## config.mk

```make
export PLATFORM = asap7
export DESIGN_NAME = reg_file_wb
export DESIGN_NICKNAME = d
export VERILOG_FILES = /design/src/rtl/reg_file_wb.sv
export SDC_FILE = /design/constraint.sdc
export NUM_CORES = 2
export LEC_CHECK = 0
export BUFFER_PORTS_ARGS = -buffer_cell BUFx2_ASAP7_75t_R
export CORE_UTILIZATION = 54
export CORNER = BC
export DETAILED_ROUTE_END_ITERATION = 8
export HOLD_SLACK_MARGIN = 6.0
export PLACE_DENSITY = 0.73
export SKIP_CTS_REPAIR_TIMING = 1
export SYNTH_ARGS = -nofsm -noshare
export SYNTH_HDL_FRONTEND = slang
export SYNTH_SLANG_ARGS = --single-unit
```

## constraint.sdc

```tcl
# times in ps, capacitances in fF
create_clock -name clk -period 230 [get_ports clk]
set_clock_uncertainty 5 [all_clocks]
set_input_delay 11.5 -clock clk [delete_from_list [all_inputs] [get_ports clk]]
set_output_delay 11.5 -clock clk [all_outputs]
set_load 1 [all_outputs]
```

## src/rtl/reg_file_wb.sv

```systemverilog
// reg_file_wb
//   Architectural register file with a per-register pending-write scoreboard.
//   Write-back data lands in the array on the rising edge and is bypassed to
//   both read ports in the same cycle. Decode uses the busy/stall outputs to
//   hold instructions whose sources still have outstanding writes.
//
// Ports
//   clk, rst_n          : clock, asynchronous active-low reset
//   wb_en/addr/data     : write-back valid, destination register, write data
//   issue_en/issue_rd   : decode issues an instruction that will write issue_rd
//   rs_addr/rt_addr     : read port indices
//   rs_data/rt_data     : read port data (with same-cycle write-back bypass)
//   rs_busy/rt_busy     : read register still has an outstanding write
//   stall               : rs_busy | rt_busy
//   sb_err              : sticky counter overflow/underflow flag
module reg_file_wb #(
  parameter int DATA_W = 32,
  parameter int ADDR_W = 5,
  parameter int CNT_W  = 2
) (
  input  logic              clk,
  input  logic              rst_n,
  input  logic              wb_en,
  input  logic [ADDR_W-1:0] wb_addr,
  input  logic [DATA_W-1:0] wb_data,
  input  logic              issue_en,
  input  logic [ADDR_W-1:0] issue_rd,
  input  logic [ADDR_W-1:0] rs_addr,
  input  logic [ADDR_W-1:0] rt_addr,
  output logic [DATA_W-1:0] rs_data,
  output logic [DATA_W-1:0] rt_data,
  output logic              rs_busy,
  output logic              rt_busy,
  output logic              stall,
  output logic              sb_err
);

  localparam int NREG = 1 << ADDR_W;
  localparam logic [CNT_W-1:0] CNT_MAX = {CNT_W{1'b1}};

  logic [DATA_W-1:0] regs [NREG];
  logic [CNT_W-1:0]  cnt  [NREG];

  logic rs_hit;
  logic rt_hit;

  // Register array, pending-write counters and the sticky error flag.
  // Entry 0 is only ever written by reset, so it stays zero and its counter
  // never moves. A simultaneous issue and write-back to the same register
  // cancel out, leaving the count unchanged.
  always_ff @(posedge clk or negedge rst_n) begin
    if (!rst_n) begin
      for (int i = 0; i < NREG; i++) begin
        regs[i] <= '0;
        cnt[i]  <= '0;
      end
      sb_err <= 1'b0;
    end else begin
      if (wb_en && wb_addr != '0)
        regs[wb_addr] <= wb_data;
      for (int r = 1; r < NREG; r++) begin
        if ((issue_en && issue_rd == ADDR_W'(r)) && !(wb_en && wb_addr == ADDR_W'(r))) begin
          // Saturate on overflow and flag it
          if (cnt[r] == CNT_MAX)
            sb_err <= 1'b1;
          else
            cnt[r] <= cnt[r] + 1'b1;
        end else if ((wb_en && wb_addr == ADDR_W'(r)) && !(issue_en && issue_rd == ADDR_W'(r))) begin
          // Write-back with nothing outstanding: data is still written above
          if (cnt[r] == '0)
            sb_err <= 1'b1;
          else
            cnt[r] <= cnt[r] - 1'b1;
        end
      end
    end
  end

  // Read ports with bypass. A write-back that retires the last outstanding
  // write clears busy in the same cycle because the bypassed data is valid.
  // Everything reads as zero while reset is held, even if wb_en is driven.
  always_comb begin
    rs_hit  = wb_en && (wb_addr == rs_addr) && (rs_addr != '0);
    rt_hit  = wb_en && (wb_addr == rt_addr) && (rt_addr != '0);
    rs_data = '0;
    rt_data = '0;
    rs_busy = 1'b0;
    rt_busy = 1'b0;
    if (rst_n) begin
      rs_data = rs_hit ? wb_data : regs[rs_addr];
      rt_data = rt_hit ? wb_data : regs[rt_addr];
      rs_busy = (cnt[rs_addr] - CNT_W'(rs_hit)) != '0;
      rt_busy = (cnt[rt_addr] - CNT_W'(rt_hit)) != '0;
    end
    stall = rs_busy | rt_busy;
  end

endmodule
```

## asap7_excerpts/config.mk

```make
# Some lines of asap7/config.mk
# A value set with ?= is a default, which the design's own settings replace.
export DONT_USE_CELLS          = *x1p*_ASAP7* *xp*_ASAP7*
export DONT_USE_CELLS          += SDF* ICG*
export MIN_ROUTING_LAYER       ?= M2
export MIN_CLK_ROUTING_LAYER   ?= M4
export MAX_ROUTING_LAYER       ?= M7
```

## asap7_excerpts/tech.lef

```lef
# Some lines of asap7/lef/asap7_tech_1x_201209.lef
LAYER M1
  TYPE ROUTING ;
  DIRECTION VERTICAL ;
  PITCH 0.036 ;
  WIDTH 0.018 ;
END M1
LAYER M2
  TYPE ROUTING ;
  DIRECTION HORIZONTAL ;
  WIDTH 0.018 ;
  PITCH 0.045 0.036 ;
END M2
LAYER M3
  TYPE ROUTING ;
  DIRECTION VERTICAL ;
  PITCH 0.036 ;
  WIDTH 0.018 ;
END M3
LAYER M4
  TYPE ROUTING ;
  DIRECTION HORIZONTAL ;
  PITCH 0.048 ;
  WIDTH 0.024 ;
END M4
LAYER M5
  TYPE ROUTING ;
  DIRECTION VERTICAL ;
  PITCH 0.048 ;
  WIDTH 0.024 ;
END M5
LAYER M6
  TYPE ROUTING ;
  DIRECTION HORIZONTAL ;
  PITCH 0.064 ;
  WIDTH 0.032 ;
END M6
LAYER M7
  TYPE ROUTING ;
  DIRECTION VERTICAL ;
  PITCH 0.064 ;
  WIDTH 0.032 ;
  TYPE ROUTING ;
  DIRECTION VERTICAL ;
END M7
# Some lines of asap7/lef/asap7sc7p5t_28_R_1x_220121a.lef
SITE asap7sc7p5t
  CLASS CORE ;
  SIZE 0.054 BY 0.270 ;
END asap7sc7p5t
```

## asap7_excerpts/setRC.tcl

```tcl
# Some lines of asap7/setRC.tcl
# Resistance in kohm and capacitance in fF, per um of wire. Final timing uses extracted values instead.
set_layer_rc -layer M2 -resistance 4.62311E-02 -capacitance 1.84542E-01
set_layer_rc -layer M3 -resistance 3.63251E-02 -capacitance 1.53955E-01
set_layer_rc -layer M4 -resistance 2.03083E-02 -capacitance 1.89434E-01
set_layer_rc -layer M5 -resistance 1.93005E-02 -capacitance 1.71593E-01
set_layer_rc -layer M6 -resistance 1.18619E-02 -capacitance 1.76146E-01
set_layer_rc -layer M7 -resistance 1.25311E-02 -capacitance 1.47030E-01
set_wire_rc -signal -resistance 3.23151E-02 -capacitance 1.73323E-01
set_wire_rc -clock -resistance 5.13971E-02 -capacitance 1.44549E-01
```

## asap7_excerpts/cells.lib

```liberty
/* Excerpt of the cell library that the flow read, with its values unchanged. Cells: for some kinds
   of gate, the type with the most instances after synthesis. It also covers part of the worst setup
   path after layout. Delay tables are given for some arcs of that path. All files have the units
   and conditions of the first. Other cells, attributes and tables are omitted. */
/* asap7/lib/NLDM/asap7sc7p5t_AO_RVT_FF_nldm_211120.lib.gz */
library (asap7sc7p5t_AO_RVT_FF_nldm_211120) {
  delay_model : table_lookup;
  capacitive_load_unit (1,ff);
  leakage_power_unit : "1pW";
  time_unit : "1ps";
  voltage_unit : "1V";
  input_threshold_pct_fall : 50;
  input_threshold_pct_rise : 50;
  nom_temperature : 0;
  nom_voltage : 0.77;
  output_threshold_pct_fall : 50;
  output_threshold_pct_rise : 50;
  slew_lower_threshold_pct_fall : 10;
  slew_lower_threshold_pct_rise : 10;
  slew_upper_threshold_pct_fall : 90;
  slew_upper_threshold_pct_rise : 90;
  operating_conditions (PVT_0P77V_0C) {
    process : 1;
    temperature : 0;
    voltage : 0.77;
  }
  cell (AO21x1_ASAP7_75t_R) {
    area : 0.08748;
    leakage_power () {
      value : 82.0151;
    }
    pin (Y) {
      direction : output;
      function : "(A1 * A2) + (B)";
    }
    pin (A1) {
      direction : input;
      capacitance : 0.620008;
    }
    pin (A2) {
      direction : input;
      capacitance : 0.634173;
    }
    pin (B) {
      direction : input;
      capacitance : 0.634463;
    }
  }
}
/* asap7/lib/NLDM/asap7sc7p5t_OA_RVT_FF_nldm_211120.lib.gz */
library (asap7sc7p5t_OA_RVT_FF_nldm_211120) {
  lu_table_template (delay_template_7x7_x1) {
    variable_1 : input_net_transition;
    variable_2 : total_output_net_capacitance;
  }
  cell (OA211x2_ASAP7_75t_R) {
    area : 0.11664;
    leakage_power () {
      value : 109.87;
    }
    pin (Y) {
      direction : output;
      function : "(A1 * B * C) + (A2 * B * C)";
    }
    pin (A1) {
      direction : input;
      capacitance : 0.541166;
    }
    pin (A2) {
      direction : input;
      capacitance : 0.570419;
    }
    pin (B) {
      direction : input;
      capacitance : 0.437017;
    }
    pin (C) {
      direction : input;
      capacitance : 0.447261;
    }
  }
  cell (OA21x2_ASAP7_75t_R) {
    area : 0.10206;
    pin (Y) {
      direction : output;
      function : "(A1 * B) + (A2 * B)";
      timing () {
        related_pin : "A2";
        timing_sense : positive_unate;
        timing_type : combinational;
        cell_fall (delay_template_7x7_x1) {
          index_1 ("5, 10, 20, 40, 80, 160, 320");
          index_2 ("1.44, 2.88, 5.76, 11.52, 23.04, 46.08, 92.16");
          values ( \
            "16.8908, 19.3758, 23.4994, 30.7403, 44.3639, 71.1847, 124.669", \
            "18.2879, 20.7219, 24.8418, 32.0861, 45.7278, 72.5619, 126.048", \
            "21.2878, 23.7336, 27.8441, 35.063, 48.6815, 75.5031, 128.989", \
            "25.9783, 28.526, 32.736, 40.0696, 53.6931, 80.4713, 133.941", \
            "32.7493, 35.4234, 39.6951, 47.078, 60.8561, 87.7316, 141.215", \
            "42.1868, 45.1017, 49.6483, 57.189, 70.8879, 97.8209, 151.503", \
            "55.9443, 59.1944, 64.178, 72.1613, 86.1501, 112.922, 166.247" \
          );
        }
      }
    }
    pin (A1) {
      direction : input;
      capacitance : 0.618357;
    }
    pin (A2) {
      direction : input;
      capacitance : 0.64849;
    }
    pin (B) {
      direction : input;
      capacitance : 0.636321;
    }
  }
}
/* asap7/lib/NLDM/asap7sc7p5t_SIMPLE_RVT_FF_nldm_211120.lib.gz */
library (asap7sc7p5t_SIMPLE_RVT_FF_nldm_250407) {
  lu_table_template (delay_template_7x7) {
    variable_1 : input_net_transition;
    variable_2 : total_output_net_capacitance;
  }
  cell (NOR2x1_ASAP7_75t_R) {
    area : 0.08748;
    cell_leakage_power : 45.8729;
    leakage_power () {
      value : 45.8729;
    }
    pin (Y) {
      direction : output;
      function : "(!A * !B)";
    }
    pin (A) {
      direction : input;
      capacitance : 1.08944;
    }
    pin (B) {
      direction : input;
      capacitance : 1.10419;
    }
  }
  cell (OR3x1_ASAP7_75t_R) {
    area : 0.08748;
    pin (Y) {
      direction : output;
      function : "(A) + (B) + (C)";
      timing () {
        related_pin : "B";
        timing_sense : positive_unate;
        timing_type : combinational;
        cell_fall (delay_template_7x7) {
          index_1 ("5, 10, 20, 40, 80, 160, 320");
          index_2 ("0.72, 1.44, 2.88, 5.76, 11.52, 23.04, 46.08");
          values ( \
            "19.2169, 21.7814, 26.0397, 33.4254, 47.1044, 73.8192, 127.044", \
            "20.2748, 22.8326, 27.0857, 34.4821, 48.1633, 74.8882, 128.115", \
            "22.4748, 25.0305, 29.2927, 36.6892, 50.3726, 77.0935, 130.352", \
            "25.9875, 28.6273, 33.0291, 40.5594, 54.3197, 81.0686, 134.302", \
            "31.447, 34.216, 38.7115, 46.3394, 60.2711, 87.1582, 140.417", \
            "40.3625, 43.3191, 47.9924, 55.8124, 69.782, 96.7108, 150.181", \
            "54.7927, 58.0733, 63.2417, 71.4313, 85.6963, 112.686, 165.906" \
          );
        }
      }
    }
    pin (A) {
      direction : input;
      capacitance : 0.653695;
    }
    pin (B) {
      direction : input;
      capacitance : 0.613187;
    }
    pin (C) {
      direction : input;
      capacitance : 0.646268;
    }
  }
}
/* asap7/lib/NLDM/asap7sc7p5t_SEQ_RVT_FF_nldm_220123.lib */
library (asap7sc7p5t_SEQ_RVT_FF_nldm_220123) {
  cell (DFFASRHQNx1_ASAP7_75t_R) {
    area : 0.37908;
    leakage_power () {
      value : 190.671;
    }
    pin (QN) {
      direction : output;
      function : "IQN";
    }
    pin (CLK) {
      direction : input;
      capacitance : 0.503152;
    }
    pin (D) {
      direction : input;
      capacitance : 0.623429;
    }
    pin (RESETN) {
      direction : input;
      capacitance : 0.802909;
    }
    pin (SETN) {
      direction : input;
      capacitance : 1.16446;
    }
    ff (IQN,IQNN) {
      clear : "!SETN";
      clocked_on : "CLK";
      next_state : "!D";
      preset : "!RESETN";
    }
  }
}
```

Word level (Yosys, flattened, before mapping)
Cells that the tools add are included.

Add/sub/neg operators: 64. $lt $le $gt $ge: 4. Equal/unequal tests: 157. Multiplexer cells: 269. Bitwise gates (word level): 4. Reduce and logical (&&, ||, !) cells: 290.

Operators by type and width (count): $bwmux 1024 (1); $bmux 32 s5 (2); $mux 32 (9); $mux 2 (128); $demux 32 s5 (1); $eq 5x5->1 const B (32); $logic_and 1x1->1 (130); $mux 1 (126); $ne 2x2->1 const B (62); $reduce_and 3->1 (31); $eq 5x4->1 const B (16); $reduce_bool 2->1 (33); $add 2x1->2 const B (31); $eq 2x2->1 const B (31); $logic_not 1->1 (62); $logic_not 2->1 (31); $sub 2x1->2 const B (31); $eq 5x3->1 const B (8); $bmux 2 s5 (2); $eq 5x2->1 const B (4); $ge 6x6->1 const B (3); $not 5->6 (3); $reduce_bool 5->1 (3); $eq 5x1->1 const B (2); other kinds (4) (6).

Bits in registers: 1087. Input bits: 56. Output and inout port bits: 68. Word-level logic and storage cells: 852.

Depth between registers and ports, before layout
Depth after elaboration: 96. Gate-level depth with buffers: 11.

Worst setup path before layout
OpenSTA, ideal clock, no wires.

Path kind: input port to output port. From: input rs_addr[0]. To: output stall. Data arrival time: 221.0 ps. Data required time: 213.5 ps. Path slack: -7.5 ps. Cell stages on the path: 10. Buffers on the path: 4. Cell sequence: BUFx2 -> BUFx4f -> BUFx2 -> BUFx2 -> OA211x2 -> OA21x2 -> OR4x1 -> AO32x1 -> XNOR2x2 -> OA31x2.

Word-level cells in the longest chain between the ends: 8. Elaborated cells on any way between the ends: 12. Classes of those cells: 1 x add/sub; 1 x eq/ne; 4 x mux; 2 x bitwise; 4 x reduce/logical.

RTL lines: start, declared (line 28) `input logic [ADDR_W-1:0] rs_addr,`; $not 5->6 (not written as such) (line 92) `rs_busy = (cnt[rs_addr] - CNT_W'(rs_hit)) != '0;`; $bmux 2 s5 (line 92); $mux 2 (not written as such) (2 in series) (line 92); $sub 2x1->2 * (line 92); $reduce_bool 2->1 * (line 92); $mux 1 * (line 89) `if (rst_n) begin`; $or 1x1->1 * (line 95) `stall = rs_busy | rt_busy;`; end, declared (line 34) `output logic stall,`.

Mark *: on every way between the ends. The rest lies on a longest branch, timed or not. The select of a mux whose other input is x is not followed.

Final worst setup path
From: register regs[531] in the netlist's numbering. To: output rs_data[19].

Word-level cells in the longest chain between the ends: 5.

RTL lines: start, declared (line 41) `logic [DATA_W-1:0] regs [NREG];`; start signal, assigned by index (line 60) `regs[wb_addr] <= wb_data;`; $bmux 32 s5 (line 90) `rs_data = rs_hit ? wb_data : regs[rs_addr];`; $mux 32 (not written as such) (2 in series) (line 90); $mux 32 (line 90); $mux 32 (line 89); end, declared (line 30) `output logic [DATA_W-1:0] rs_data,`.

Every way passes these cells. The select of a mux whose other input is x is not followed.

The excerpt's cells in the synthesized netlist
Cells by type: AO21x1 (count 1391, total area 121.685 µm²); DFFASRHQNx1 (count 1055, total area 399.929 µm²); OA211x2 (count 922, total area 107.542 µm²); NOR2x1 (count 897, total area 78.470 µm²); OR3x1 (count 334, total area 29.218 µm²); OA21x2 (count 265, total area 27.046 µm²); types not in the excerpt (31) (count 3161, total area 253.954 µm²); all cells (count 8025, total area 1017.844 µm²).

Cell delays on the worst setup path of the routed design
Loads are pin plus wire capacitance. Wire resistance can move a delay away from a plain table lookup.

Path kind: flip-flop to output port. Clock arrival at the launching flip-flop: 87.4 ps.

Arcs: DFFASRHQNx1 (pins CLK to QN, transitions rise to rise, input wire delay 0.0 ps, input transition 15.4 ps, fanout 2, output load 1.94 fF, arc delay 45.5 ps); BUFx3 (pins A to Y, transitions rise to rise, input wire delay 0.1 ps, input transition 21.8 ps, fanout 2, output load 2.00 fF, arc delay 16.7 ps); NAND2x1 (pins A to Y, transitions rise to fall, input wire delay 0.2 ps, input transition 7.8 ps, fanout 1, output load 0.57 fF, arc delay 5.8 ps); OA211x2 (pins B to Y, transitions fall to fall, input wire delay 0.0 ps, input transition 9.1 ps, fanout 1, output load 0.76 fF, arc delay 25.5 ps); OA21x2 (pins A2 to Y, transitions fall to fall, input wire delay 0.1 ps, input transition 9.4 ps, fanout 1, output load 0.66 fF, arc delay 16.8 ps); OR3x1 (pins B to Y, transitions fall to fall, input wire delay 0.0 ps, input transition 7.2 ps, fanout 1, output load 0.70 fF, arc delay 19.6 ps); AND3x1 (pins B to Y, transitions fall to fall, input wire delay 0.1 ps, input transition 8.4 ps, fanout 1, output load 2.02 fF, arc delay 15.1 ps); OR3x1 (pins B to Y, transitions fall to fall, input wire delay 0.5 ps, input transition 13.3 ps, fanout 1, output load 2.52 fF, arc delay 26.5 ps); OA211x2 (pins C to Y, transitions fall to fall, input wire delay 0.6 ps, input transition 18.5 ps, fanout 1, output load 5.43 fF, arc delay 37.7 ps); BUFx3 (pins A to Y, transitions fall to fall, input wire delay 2.0 ps, input transition 23.2 ps, fanout 1, output load 1.35 fF, arc delay 17.5 ps).

Data arrival time: 317.8 ps. Data required time: 213.5 ps. Path slack: -104.3 ps.

==> impl_results.md <==
- Worst Path Required: 214 ps
- I/O pins: 124
- Filler instances: 9664
- Final hold viol count: 0
- Most frequent cells in the layout: 1389 x AO21x1, 1111 x BUFx3, 1055 x DFFASRHQNx1, 1055 x TIEHIx1, 922 x OA211x2
- Seq cells post-synth: 1055
- Power, Total: 24900 uW
- Remaining Overflow, GRT: 0
- Pwr/cell area: 20630 mW/mm^2
- Crit path DAT: 318 ps
- Die height: 45.42 um
- First-pass GRT wire length: 48580 um
- Post-route DRC: 0
- Netlist cell types: 37
- M3 Routed Length: 16770 um
- Hold Crit Class: input port to flop
- DIE AREA: 0.002063 sq mm
- Sink Count: 1055
- Status: finished with violations
- Unrepaired setup endpoints after global routing: yes
- Period Utilization, post-route: 1.453
- GP Congestion: 0.6646
- GRT Total Usage: 0.1956
- Core area: 0.001873 sq mm
- H-tree depth: 2
- Placed Area: 0.001150 sq mm
- Leading cell type in the layout, fill and taps excluded: AO21x1
- Post-route insts no fill: 10430
- DRT iter0 DRCs: 3003
- Synth Area per Inst: 0.1268 sq um
- P_leak: 0.6757 uW
- Maximum net fanout on the critical path: 2
- Hold slack final: 7.176 ps
- Area of the multi-input gates: 530.7 sq um
- Dpl cells: 10010
- TritonCTS clock tree: built
- Ys Warns: 1
- Post-route setup slack: -104.3 ps
- Peak supply drop: 18350 uV
- Cells after synthesis: 8025
- Failing checks: setup timing
- Final wirelength: 35840 um
- Max Slew Vio Count: 0
- Max-cap violations: 0
- DR WL M4: 7794 um
- Endpoints failing setup: 67
- Worst Tran Pin Value: 263.3 ps
- Final min period: 334.3 ps
- Area grow syn2layout: 18.58%
- Final instance area: 0.001207 sq mm
- Vias in the first global route: 74230
- Crit path launch type: flop
- Register area share after synthesis: 0.3929
- Largest net degree at the start of global routing: 72
- DP HPWL: 24440 um
- Port Buffers: 123
- Final Net Count: 10040
- Crit end category: output pin
- Share of layout cells above drive strength 1: 0.3343
- DR vias: 91230
- Routed wire length per instance: 3.437 um
- Antenna-violating nets left: 0
- DR pass1 iterations: 5
- Crit path kind: flop to output pin
- Vias/cell: 8.750
- Sequential cell area: 399.9 sq um
- Worst-path clk slew: 17 ps
- Clock latency on the worst-skew pair: 82 ps
- Die width: 45.42 um
- DRT M2 WL: 9301 um
- Num rows: 160
- Fmax: 2991 MHz
- CTS max path bufs: 3
- Util after Layout: 0.6443
- Initial Util: 0.5434
- Antenna cell count: 0
- Cts bufs inserted: 57
- Cell Area, Synth: 0.001018 sq mm
- Root Buffer: BUFx16f
- Slew margin rel.: 0.1772
synth_stat cells:
master / count / share of area
OA22x2: 1 / 0.00014
AO221x1: 107 / 0.015
NAND2x1: 844 / 0.073
AND3x1: 167 / 0.014
AOI211x1: 19 / 0.0033
OAI22x1: 2 / 0.00029
DFFASRHQNx1: 1055 / 0.39
OR2x2: 57 / 0.0049
NAND3x1: 1 / 0.00016
AND5x2: 3 / 0.00086
BUFx2: 792 / 0.057
AND5x1: 8 / 0.00092
AND3x2: 1 / 0.00010
INVx1: 639 / 0.027
OA31x2: 1 / 0.00021
BUFx3: 28 / 0.0024
AOI21x1: 19 / 0.0022
AO21x1: 1391 / 0.12
OA211x2: 922 / 0.11
AND2x4: 1 / 0.00014
AO33x2: 19 / 0.0027
OA33x2: 4 / 0.00057
AND4x1: 16 / 0.0016
NOR3x1: 18 / 0.0028
AO32x1: 31 / 0.0036
OR5x1: 11 / 0.0013
OR4x1: 20 / 0.0020
AOI221x1: 1 / 0.00020
XNOR2x2: 9 / 0.0014
OR3x1: 334 / 0.029
NOR2x1: 897 / 0.077
OAI21x1: 68 / 0.0078
AND2x2: 271 / 0.023
AND4x2: 1 / 0.00011
TIEHIx1: 1 / 0.000043
OA21x2: 265 / 0.027
BUFx4f: 1 / 0.00011
registers in the layout, indices dropped and copies added, names as in the netlist:
register	count
cnt	62
regs	992
sb_err	1
path summary, 6_finish.rpt:
path,startpoint,to,slack [ps],cells past startpoint
worst max-delay path,regs[531],rs_data[19],-104,9
worst min-delay path,wb_data[26],regs[474],7,5
worst max register to register,cnt[36],sb_err,16,7
worst min register to register,cnt[35],cnt[35],45,2
max in group asynchronous,rst_n,regs[503],81,5
min in group asynchronous,rst_n,regs[903],10,4
report_power, final:
part	switching, uW	internal, uW
Combinational	4010	5020
Sequential	1280	8130
Clock	2720	3750
metrics by stage:
step	TNS (ps)	setup slack [ps]
3_3_place_gp	-3552	-64.00
2_1_floorplan	-1.751	-0.7264
6_report	-5931	-104.3
5_1_grt	-6438	-107.4
3_5_place_dp	-3476	-64.59
4_1_cts	-6604	-111.9
critical path, cell delays in order, from the launching register on:
cell and delay [ps]:
DFFASRHQNx1 45, BUFx3 17, NAND2x1 6, OA211x2 26, OA21x2 17, OR3x1 20, AND3x1 15, OR3x1 27
OA211x2 38, BUFx3 17
cell families after synthesis:
logic type / share of synthesized area
buffers and inverters: 0.08671
DFF: 0.3929
AOI/OAI and AO/OA: 0.2880
other: 0.00004297
xor gates and xnor gates: 0.001418
and+or+nand+nor: 0.2309
cell type report:
cell class | count | share of cell area
inverter | 639 | 0.02328
timing repair buffer | 1665 | 0.1317
multi-input combinational | 5509 | 0.4397
clock inverter | 23 | 0.002778
tap | 401 | 0.009688
tie | 1055 | 0.03823
clock buffer | 80 | 0.02328
sequential | 1055 | 0.3314
layer usage:
metal / track usage / vias up / part of all wire
M1: - / 30320 / -
M2: 0.4269 / 48950 / 0.26
M3: 0.3859 / 10790 / 0.47
M4: 0.09107 / 1104 / 0.22
M5: 0.06178 / 65 / 0.052
M6: 0.00005932 / 10 / 0.0013
M7: 0.002489 / - / 0.0020
Power figures use the tool's default switching activity.
